--- src/rtl/reaction_pkg.sv ---
// Shared types and constants for the reaction-timer delay controller.
package reaction_pkg;

  typedef enum logic [1:0] {
    StIdle,
    StRwait,
    StWait5
  } delay_state_t;

  localparam logic [15:0] LFSR_SEED = 16'hACE1;
  localparam logic [15:0] LFSR_MASK = 16'hB400;
  localparam int unsigned RAND_BITS = 12;

  // Right-shifting Galois step, taps 16,14,13,11; never reaches zero from a non-zero seed.
  function automatic logic [15:0] lfsr_next(input logic [15:0] v);
    return v[0] ? ((v >> 1) ^ LFSR_MASK) : (v >> 1);
  endfunction

endpackage

--- src/rtl/ms_tick_gen.sv ---
// Millisecond strobe generator. Build macro REACTION_FASTSIM_EN replaces the
// prescaler with a strobe on every cycle after reset.
module ms_tick_gen #(
  parameter int unsigned CLK_HZ  = 100_000_000,
  parameter int unsigned TICK_HZ = 1000
) (
  input  logic clk,
  input  logic rst_n,
  output logic tick_ms
);

`ifdef REACTION_FASTSIM_EN

  logic run_q;

  always_ff @(posedge clk or negedge rst_n) begin
    if (!rst_n) begin
      run_q <= 1'b0;
    end else begin
      run_q <= 1'b1;
    end
  end

  assign tick_ms = run_q;

`else

  localparam int unsigned Div = CLK_HZ / TICK_HZ;
  localparam int unsigned PrescW = (Div > 2) ? $clog2(Div) : 1;
  localparam logic [PrescW-1:0] PrescTerm = PrescW'(Div - 1);

  logic [PrescW-1:0] presc_q, presc_d;

  always_comb begin
    presc_d = (presc_q == PrescTerm) ? '0 : presc_q + PrescW'(1);
  end

  always_ff @(posedge clk or negedge rst_n) begin
    if (!rst_n) begin
      presc_q <= '0;
    end else begin
      presc_q <= presc_d;
    end
  end

  assign tick_ms = (presc_q == PrescTerm);

`endif

endmodule

--- src/rtl/reaction_delay_ctrl.sv ---
// Shared ms wait counter for the reaction game plus the reaction-elapsed watchdog.
// Define REACTION_FASTSIM_EN to make every ms value count clock cycles.
module reaction_delay_ctrl
  import reaction_pkg::*;
#(
  parameter int unsigned CLK_HZ       = 100_000_000,
  parameter int unsigned TICK_HZ      = 1000,
  parameter int unsigned RWAIT_MIN_MS = 1000,
  parameter int unsigned WAIT5_MS     = 5000,
  parameter int unsigned LATE_MS      = 1000,
  parameter int unsigned CNT_W        = 16
) (
  input  logic clk,
  input  logic rst_n,
  input  logic start_rwait,
  input  logic start_wait5,
  input  logic cancel,
  input  logic time_en,
  input  logic time_clr,
  output logic rwait_done,
  output logic wait5_done,
  output logic time_late,
  output logic tick_ms,
  output logic busy
);

  delay_state_t     state_q, state_d;
  logic [CNT_W-1:0] cnt_q, cnt_d;
  logic [CNT_W-1:0] elapsed_q, elapsed_d;
  logic [15:0]      lfsr_q, lfsr_d;
  logic             rdone_q, rdone_d;
  logic             wdone_q, wdone_d;
  logic             late_q, late_d;
  logic             tick;

  ms_tick_gen #(
    .CLK_HZ (CLK_HZ),
    .TICK_HZ(TICK_HZ)
  ) u_tick (
    .clk    (clk),
    .rst_n  (rst_n),
    .tick_ms(tick)
  );

  assign lfsr_d = lfsr_next(lfsr_q);

  // Requests preempt whatever is running; expiry only wins when no request arrives.
  always_comb begin
    state_d = state_q;
    cnt_d   = cnt_q;
    rdone_d = 1'b0;
    wdone_d = 1'b0;
    if (cancel) begin
      state_d = StIdle;
      cnt_d   = '0;
    end else if (start_wait5) begin
      state_d = StWait5;
      cnt_d   = CNT_W'(WAIT5_MS);
    end else if (start_rwait) begin
      state_d = StRwait;
      cnt_d   = CNT_W'(RWAIT_MIN_MS) + CNT_W'(lfsr_q[RAND_BITS-1:0]);
    end else if (state_q != StIdle && tick) begin
      cnt_d = cnt_q - CNT_W'(1);
      if (cnt_q == CNT_W'(1)) begin
        state_d = StIdle;
        rdone_d = (state_q == StRwait);
        wdone_d = (state_q == StWait5);
      end
    end
  end

  always_comb begin
    elapsed_d = elapsed_q;
    if (time_clr) begin
      elapsed_d = '0;
    end else if (time_en && tick && (elapsed_q < CNT_W'(LATE_MS))) begin
      elapsed_d = elapsed_q + CNT_W'(1);
    end
    late_d = (elapsed_d >= CNT_W'(LATE_MS));
  end

  always_ff @(posedge clk or negedge rst_n) begin
    if (!rst_n) begin
      state_q   <= StIdle;
      cnt_q     <= '0;
      elapsed_q <= '0;
      lfsr_q    <= LFSR_SEED;
      rdone_q   <= 1'b0;
      wdone_q   <= 1'b0;
      late_q    <= 1'b0;
    end else begin
      state_q   <= state_d;
      cnt_q     <= cnt_d;
      elapsed_q <= elapsed_d;
      lfsr_q    <= lfsr_d;
      rdone_q   <= rdone_d;
      wdone_q   <= wdone_d;
      late_q    <= late_d;
    end
  end

  assign rwait_done = rdone_q;
  assign wait5_done = wdone_q;
  assign time_late  = late_q;
  assign tick_ms    = tick;
  assign busy       = (state_q != StIdle);

endmodule

--- config.mk ---
export PLATFORM = ihp-sg13g2
export DESIGN_NAME = reaction_delay_ctrl
export DESIGN_NICKNAME = d
export VERILOG_FILES = /design/src/rtl/reaction_pkg.sv /design/src/rtl/ms_tick_gen.sv /design/src/rtl/reaction_delay_ctrl.sv
export SDC_FILE = /design/constraint.sdc
export NUM_CORES = 1
export LEC_CHECK = 0
export BUFFER_PORTS_ARGS = -buffer_cell sg13g2_buf_2
export CAP_MARGIN = 20
export CORE_UTILIZATION = 45
export DETAILED_ROUTE_END_ITERATION = 8
export PLACE_DENSITY = 0.64
export SETUP_SLACK_MARGIN = 0.02
export SLEW_MARGIN = 20
export SYNTH_ARGS = -nofsm -noshare
export SYNTH_HDL_FRONTEND = slang
export SYNTH_SLANG_ARGS = --single-unit
--- constraint.sdc ---
create_clock -name clk -period 1.8 [get_ports clk]
set_input_delay 0.09 -clock clk [delete_from_list [all_inputs] [get_ports clk]]
set_output_delay 0.09 -clock clk [all_outputs]
set_load 0.05 [all_outputs]
### Word-level counts from Yosys, hierarchy flattened

Index checks and enable logic that the tools add are counted.

* flip-flop bits (word level): 70
* input bits: 7
* output and inout port bits: 5
* word-level logic and storage cells: 49

* add/subtract/negate cells: 4
* $lt $le $gt $ge: 2
* eq/ne operators: 4
* muxes and demuxes: 23
* bitwise logic cells: 1
* reduce and logical (&&, ||, !) cells: 7

Operators with widths (number)
* $mux 16: 7
* $add 17x1->17 const B: 1
* $eq 17x17->1 const B: 1
* $mux 17: 1
* $add 16x1->16 const B: 1
* $eq 16x1->1 const B: 1
* $ge 16x10->1 const B: 1
* $lt 16x10->1 const B: 1
* $sub 16x1->16 const B: 1
* $add 10x12->13 const A: 1
* $mux 1: 10
* $mux 2: 5
* $reduce_bool 4->1: 2
* $not 3->4: 1
* $logic_and 1x1->1: 3
* $eq 2x1->1 const B: 1
* $eq 2x2->1 const B: 1
* $reduce_and 2->1: 1
* $reduce_bool 2->1: 1

### Longest topological paths before layout

Gate-level depths: netlist of run 1.

* depth after elaboration: 6
* gate-level depth with buffers: 8
* depth with buffers taken out: 6

### Hierarchy

Synthesis of run 1 repeated with hierarchy kept, for this count alone.

* cells, all modules: 330
* area total of the unflattened synthesis: 6050.9 um^2

By module, submodules not included
* reaction_delay_ctrl: instances 1, cells each 260, area an instance 4635.7 um^2, sequential area each 2596.4 um^2
* ms_tick_gen: instances 1, cells each 70, area an instance 1415.2 um^2, sequential area each 832.8 um^2

### Least setup slack after synthesis of run 1

No wires, ideal clock.

* path type: reg2reg
* start: register elapsed_q[15]
* end: register late_q, in the netlist time_late
* library setup time: 0.124 ns
* arrival: 1.186 ns
* data required time: 1.676 ns
* slack: 0.490 ns
* stages on the path, launching flop included: 7
* buffers on the path: 0
* clock period less this slack: 1.310 ns
* path through: dfrbpq_1 -> or4_1 -> or4_1 -> nor4_2 -> nand4_1 -> a21o_1 -> a21oi_2

* longest elaborated chain between the ends: 5
* elaborated cells on any way between the ends: 6
* classes of those cells: add/sub: 1; order compare: 2; mux: 2; reduce/logical: 1

Ends and longest elaborated chain
* start, declared: line reaction_delay_ctrl.sv:29 `logic [CNT_W-1:0] elapsed_q, elapsed_d;`
* start signal, assigned: line reaction_delay_ctrl.sv:94 `elapsed_q <= elapsed_d;`
* $lt 16x10->1: line reaction_delay_ctrl.sv:76 `end else if (time_en && tick && (elapsed_q < CNT_W'(LATE_MS))) begin`
* $logic_and 1x1->1: line reaction_delay_ctrl.sv:76
* $mux 16 *: line reaction_delay_ctrl.sv:76
* $mux 16 *: line reaction_delay_ctrl.sv:74 `if (time_clr) begin`
* $ge 16x10->1 *: line reaction_delay_ctrl.sv:79 `late_d = (elapsed_d >= CNT_W'(LATE_MS));`
* via late_d: line reaction_delay_ctrl.sv:33 `logic late_q, late_d;`
* end signal, assigned: line reaction_delay_ctrl.sv:98 `late_q <= late_d;`
* end, declared: line reaction_delay_ctrl.sv:33

The timed path passes the listed nets; every way through them passes the cells marked *.
A chain may end at the register's enable or synchronous reset.

### Final worst setup path of run 1

* start: register u_tick.presc_q[0]
* end: register cnt_q[4]

* longest elaborated chain between the ends: 3

Ends and longest elaborated chain
* start, declared: line ms_tick_gen.sv:32 `logic [PrescW-1:0] presc_q, presc_d;`
* start signal, assigned: line ms_tick_gen.sv:42 `presc_q <= presc_d;`
* $eq 17x17->1: line ms_tick_gen.sv:46 `assign tick_ms = (presc_q == PrescTerm);`
* $logic_and 1x1->1: line reaction_delay_ctrl.sv:62 `end else if (state_q != StIdle && tick) begin`
* $reduce_bool 4->1 (no line)
* end signal, assigned: line reaction_delay_ctrl.sv:93 `cnt_q <= cnt_d;`
* end, declared: line reaction_delay_ctrl.sv:28 `logic [CNT_W-1:0] cnt_q, cnt_d;`

Every way passes these cells.

==> run_results.csv, run 1 <==
group,metric,value,unit
run_status,outcome,"finished with violations",
run_status,violations,"max-fanout violations",
die,die-width,152,µm
synthesis,synth_ff_type,"dfrbpq_1",
timing,finalSetupTns,0,ps
setup_path,endpoint_kind,"register",
timing,fin_crit_sh,85.5,%
setup_path,worst-path-max-fanout,7,
power,p_leak,433,nW
job,maxCapViolations,0,
drt,metal4_length,83,µm
clock_tree,htree_levels,4,
timing,maxSlewViolCount,0,
clock_tree,cts_tree,"built",
clock_tree,cts.sinks,70,
clock_tree,root_buffer,"buf_4",
synthesis,ys_ff_latch,70,
clock_tree,cts_inserted_buffers,17,
synthesis,yosysWarnings,1,
drt,wl_metal2,4740,µm
die,fp.coreArea,13200,µm²
timing,drv_fanout,1,
final_layout,area_growth,10.7,%
placement,finalWeightedCongestion,0.460,
die,start_util,46.4,%
clock_tree,cts_max_path_buffers,2,
timing,fin_skew,4.49,ps
global_routing,track_usage,5.77,%
die,num_rows,30,
drt,avgRoutedWirePerCell,23.2,µm
timing,worst_slew_pin_slew,336,ps
placement,port_buffers,11,
placement,hpwl,6800,µm
die,io_pins,12,
setup_path,start_kind,"register",
timing,setup_viol,0,
final_layout,diodes,0,
synthesis,synth_cells,343,
global_routing,globalRoute.totalOverflow,0,
min_path,hold_path.class,"in2reg",
drt,metal3_length,4250,µm
power,power.density,491,nW/µm²
drt,antenna_left,0,
global_routing,grt_pass1_vias,2527,
power,max-vdd-ir-drop,6.70,mV
clock_tree,cts_resized,0,
drt,detail_route.first_pass.iterations,4,
die,die_height,152,µm
die,num_tap_cells,0,
timing,rsz0062_at_grt,"false",
global_routing,grt_antenna_before_repair,0,
setup_path,cp_data_required_time,2000,ps
timing,maxSlewHeadroom,86.6,%
setup_path,cp.arrival,1740,ps
clock_tree,path_clk_slew,30,ps
drt,drt_wl_total,9080,µm
timing,final_hold_viol_count,0,
synthesis,syn_area_per_cell,17.8,µm²
drt,drcViolationCount,0,
setup_path,crit_type,"reg2reg",
final_layout,utilization,51.3,%
drt,vias,2425,
global_routing,grt_start_max_net_pins,17,
final_layout,drive_above_1_share,8.70,%
drt,viasPerCell,6.20,
final_layout,nNetsFinal,390,
synthesis,synth_area,6110,µm²
global_routing,grt_first_pass_wirelength,15200,µm
die,dieArea,23000,µm²
clock_tree,clock_latency,330,ps
synthesis,yosysSeqAreaShare,56.1,%
timing,period_minus_slack,1540,ps
timing,max_freq,650,MHz
synthesis,synth.net_count,350,
drt,drt_first_iter_violations,198,
synthesis,yosysUniqueCellTypes,29,
## state kept, by name (all words and copies together), names as in the netlist
name / flops
cnt_q: 16
elapsed_q: 16
lfsr_q: 16
rwait_done: 1
state_q: 2
time_late: 1
u_tick.presc_q: 17
wait5_done: 1
## power by group
part	total, mW	switching (mW)	internal (mW)
combinational	0.112	0.0721	0.0397
sequential	2.10	0.0111	2.09
clock	1.11	0.424	0.685
## worst max-delay path: stages, from the launching register on
cell and delay [ps]:
dfrbpq_1 220, and4_1 270, and4_1 210, nand3_1 310, nand2_1 200, a21oi_1 100, o21ai_1 100
## final timing paths
path                       depth (start not counted)  slack, ps         end         startpoint
min reg2reg                                        1        220  lfsr_q[11]         lfsr_q[12]
max                                                6        260    cnt_q[4]  u_tick.presc_q[0]
max in group asynchronous                          4        910   lfsr_q[1]              rst_n
min                                                4         60    cnt_q[4]        start_rwait
min in group asynchronous                          2        360    cnt_q[1]              rst_n
max reg2reg                                        6        260    cnt_q[4]  u_tick.presc_q[0]
## what timing repair did
item                                   4_1_cts  5_1_grt
hold buffers                                 4        0
endpoints found under the hold margin       11        0
setup buffers                                0        0
setup endpoints to repair                    0        0
## routing by layer
metal,track usage (%),up-vias,share of wire (%)
Metal1,-,1310,-
Metal3,9.23,29,47
Metal4,0,2,0.91
Metal5,0,-,0.077
Metal2,14.5,1084,52
## metrics by stage
stage | cell area [µm²] | hold slack (ps) | std cells | power (mW) | setup slack (ps)
after floorplan | 6110 | 185 | 343 | 2.18 | 490
after global placement | 6250 | 207 | 360 | 2.22 | 334
after detailed placement | 6250 | 212 | 360 | 2.22 | 276
after CTS | 6760 | 63.1 | 391 | 3.35 | 227
after global routing | 6760 | 70.3 | 391 | 3.44 | 102
final | 6760 | 64.7 | 391 | 3.32 | 262
## kinds of logic (layout without fill, tap and decap cells)
| family | Yosys count | count (layout) | share of synthesized area [%] |
|---|---|---|---|
| flops | 70 | 70 | 56.1 |
| simple gates | 160 | 160 | 24.3 |
| mux | 5 | 5 | 1.48 |
| xor+xnor | 35 | 35 | 8.31 |
| buf+inv | 29 | 77 | 3.00 |
| compound gates | 44 | 44 | 6.86 |
## area by class of cell
class	count	area (µm²)
Sequential cell	70	3430
Clock inverter	10	54.4
Timing Repair Buffer	33	296
Multi-Input combinational cell	244	2500
Fill cell	738	6410
Inverter	17	92.5
Clock buffer	17	392
## cell usage in the layout (no fill, tap or decap)
cell           count
a22oi_1            2
o21ai_1           21
a21oi_1           17
nand2b_1           2
dlygate4sd3_1      4
or2_1              7
or4_1              5
and2_1            13
nor4_2             3
nand3b_1           1
or3_1              1
inv_1             27
mux2_1             5
nor2_1            42
buf_2             11
and4_1             5
nand4_1            8
nor4_1             5
xor2_1            12
buf_1             18
buf_8             16
dfrbpq_1          70
a21oi_2            1
buf_4              1
nor3_1            10
a21o_1             3
nand3_1           17
nor2b_1           10
nor3_2             2
nand2_1           25
xnor2_1           23
and3_1             4
## synthesized netlist by cell type, types with 4 or more instances
cell type / count / share of area [%]
nor3_1: 10 / 1.5
xor2_1: 12 / 2.8
inv_1: 17 / 1.5
nand4_1: 8 / 1.4
or4_1: 5 / 1.2
and2_1: 13 / 1.9
o21ai_1: 21 / 3.1
mux2_1: 5 / 1.5
xnor2_1: 23 / 5.5
and3_1: 4 / 0.83
dfrbpq_1: 70 / 56
nor4_1: 5 / 0.89
or2_1: 7 / 1.0
nor2b_1: 10 / 1.5
and4_1: 5 / 1.2
buf_1: 10 / 1.2
a21oi_1: 17 / 2.5
nand3_1: 17 / 2.5
nor2_1: 42 / 5.0
nand2_1: 25 / 3.0
Power figures use the tool's default switching activity.
==> run 2, diff against run 1 <==
--- a/config.mk
+++ b/config.mk
@@ -14,4 +14,5 @@
 export SLEW_MARGIN = 20
 export SYNTH_ARGS = -nofsm -noshare
 export SYNTH_HDL_FRONTEND = slang
+export SYNTH_HIERARCHICAL = 1
 export SYNTH_SLANG_ARGS = --single-unit
==> run_results.csv, run 2 <==
group,metric,value,unit
synthesis,synth_cells,330,
min_path,hold_depth,5,
final_layout,drive_above_1_share,12.2,%
final_layout,area_growth,13.3,%
global_routing,grt_antenna_before_repair,0,
placement,finalWeightedCongestion,0.436,
job,maxCapViolations,0,
final_layout,utilization,52.2,%
placement,dpl-instance-area,6290,µm²
clock_tree,cts_tree,"built",
synthesis,ys_top_cells_by_area,"dfrbpq_1 (57%), xnor2_1 (6.2%), nor2_1 (4.4%)",
setup_path,endpoint_kind,"register",
drt,drcViolationCount,0,
synthesis,synth_area,6050,µm²
synthesis,synth_top_area_cell,"dfrbpq_1",
die,die-width,151,µm
die,num_rows,30,
synthesis,synth_top_area_share,56.7,%
drt,detail_route.first_pass.iterations,4,
power,max-vdd-ir-drop,4.90,mV
setup_path,rrSetupSlack,90,ps
die,dieArea,22800,µm²
final_layout,regMostFlops,"u_tick/presc_q",
timing,maxSlewHeadroom,81.9,%
timing,final_hold_viol_count,0,
drt,antenna_left,0,
die,die_height,151,µm
timing,worst_slew_pin_slew,454,ps
power,p_leak,427,nW
timing,period_minus_slack,1710,ps
die,num_tap_cells,0,
drt,viasPerCell,6.26,
final_layout,nFillCells,726,
synthesis,ys_ff_latch,70,
die,io_pins,12,
placement,hpwl,6390,µm
clock_tree,cts_inserted_buffers,17,
global_routing,globalRoute.totalOverflow,0,
setup_path,worst-path-max-fanout,8,
final_layout,largest_reg_flops,17,
min_path,hold_path.class,"in2reg",
timing,rsz0062_at_grt,"true",
synthesis,yosys-top-cells-count,"dfrbpq_1 (70), nor2_1 (37), xnor2_1 (26)",
setup_path,cp_data_required_time,2020,ps
clock_tree,htree_levels,4,
setup_path,timing.rr.end,"cnt_q[9]",
final_layout,diodes,0,
global_routing,track_usage,5.91,%
global_routing,grt_pass1_vias,2537,
setup_path,start_kind,"register",
clock_tree,clock_latency,330,ps
final_layout,layout_common_cells,"dfrbpq_1 (66), nor2_1 (37), inv_1 (31), xnor2_1 (26), buf_1 (24)",
power,power.density,493,nW/µm²
setup_path,cp.arrival,1930,ps
final_layout,nNetsFinal,386,
run_status,violations,"max-fanout violations",
synthesis,yosysUniqueCellTypes,29,
timing,fin_crit_sh,95.2,%
drt,drt_wl_total,8900,µm
synthesis,yosysWarnings,4,
placement,port_buffers,11,
drt,drt_first_iter_violations,212,
drt,avgRoutedWirePerCell,22.7,µm
run_status,outcome,"finished with violations",
synthesis,yosysMostFrequentCell,"dfrbpq_1",
timing,finalSetupTns,0,ps
synthesis,yosysSeqAreaShare,56.7,%
min_path,holdPathEnd,"elapsed_q[9]",
timing,max_freq,584,MHz
global_routing,grt_start_max_net_pins,17,
global_routing,grt_first_pass_wirelength,15100,µm
clock_tree,cts_max_path_buffers,2,
placement,dp_cells,354,
timing,setup_viol,0,
setup_path,regToRegStartpoint,"u_tick/presc_q[0]",
clock_tree,cts.sinks,70,
setup_path,rr_worst_depth,10,
drt,vias,2453,
final_layout,fin_area,6850,µm²
clock_tree,path_clk_slew,30,ps
final_layout,fin_cells,392,
min_path,hp-start,"time_en",
synthesis,synth.net_count,337,
clock_tree,root_buffer,"buf_4",
setup_path,crit_type,"reg2reg",
timing,fin_skew,6.74,ps
die,fp.coreArea,13100,µm²
synthesis,synth_ff_type,"dfrbpq_1",
final_layout,final_common_cell,"dfrbpq_1",
timing,maxSlewViolCount,0,
timing,drv_fanout,1,
synthesis,syn_area_per_cell,18.3,µm²
die,start_util,46.1,%
-- run 2: cell types whose count changed after synthesis, sizes merged, moves of 4 or more --
| cell | delta |
|---|---|
| nor2b | +6 |
| a21o | +9 |
| nand2 | -5 |
| and4 | -4 |
| a221oi | +5 |
| nor4 | +7 |
| and2 | -9 |
| nor2 | -5 |
| o21ai | -12 |
| inv | +4 |
| buf | -5 |
-- run 2: layer usage --
| layer | global-route usage (%) | vias up | wire (µm) |
|---|---|---|---|
| Metal5 | 0 | - | 0 |
| Metal4 | 0.0812 | 0 | 210 |
| Metal3 | 9.28 | 37 | 4020 |
| Metal2 | 14.9 | 1109 | 4670 |
| Metal1 | - | 1307 | - |
-- run 2: area by class of cell --
type	count	area (µm²)	area share, %
Multi-Input combinational cell	232	2490	36.3
Clock inverter	10	54.4	0.794
Inverter	21	114	1.67
Timing Repair Buffer	37	330	4.82
Clock buffer	22	428	6.25
Sequential cell	70	3440	50.1
-- run 2: cell families (layout without fill, tap and decap cells) --
kind of cell              count (synthesis)  in the layout  synth area share [%]
AOI/OAI and AO/OA                        47             47                  8.30
and+or+nand+nor                         146            146                  22.4
xor gates and xnor gates                 35             35                  8.40
buffers and inverters                    28             90                  3.00
DFF                                      70             70                  56.7
muxes                                     4              4                  1.20
-- run 2: repair_timing --
action,4_1_cts,5_1_grt
hold buffers,4,0
endpoints found under the hold margin,14,0
gates resized for setup,0,1
setup endpoints to repair,0,12
setup buffers,0,2
-- run 2: worst max path at each step --
stage                      startpoint            to  slack [ps]  cells past startpoint
detailed placement  u_tick/presc_q[0]      cnt_q[9]          80                      9
global route        u_tick/presc_q[0]      cnt_q[3]           1                     10
floorplan           u_tick/presc_q[0]  elapsed_q[8]        -130                      9
global placement    u_tick/presc_q[0]      cnt_q[9]         130                      9
CTS                 u_tick/presc_q[0]      cnt_q[9]          60                      9
finish              u_tick/presc_q[0]      cnt_q[9]          90                     10
-- run 2: report_power, final --
part           switching, mW  internal [mW]
registers             0.0140           2.09
logic                 0.0747         0.0423
clock network          0.437          0.717
total                  0.526           2.85
-- run 2: critical path, cell delays in order, from the launching register on --
cell and delay (ps):
dfrbpq_2 210, and4_1 200, nand2_2 80, nor4_2 140, buf_1 140, o21ai_1 100
buf_1 130, buf_1 180, nor2b_1 150, a21o_1 130, or3_1 140
-- run 2: metrics by stage --
| step | hold WS [ps] | setup WS (ps) | power, mW |
|---|---|---|---|
| after detailed placement | 216 | 75.3 | 2.24 |
| final | 61.5 | 87.1 | 3.38 |
| after global routing | 33.1 | 1.13 | 3.48 |
| after floorplan | 185 | -125 | 2.19 |
| after global placement | 214 | 126 | 2.24 |
| after CTS | 48.8 | 56.6 | 3.40 |
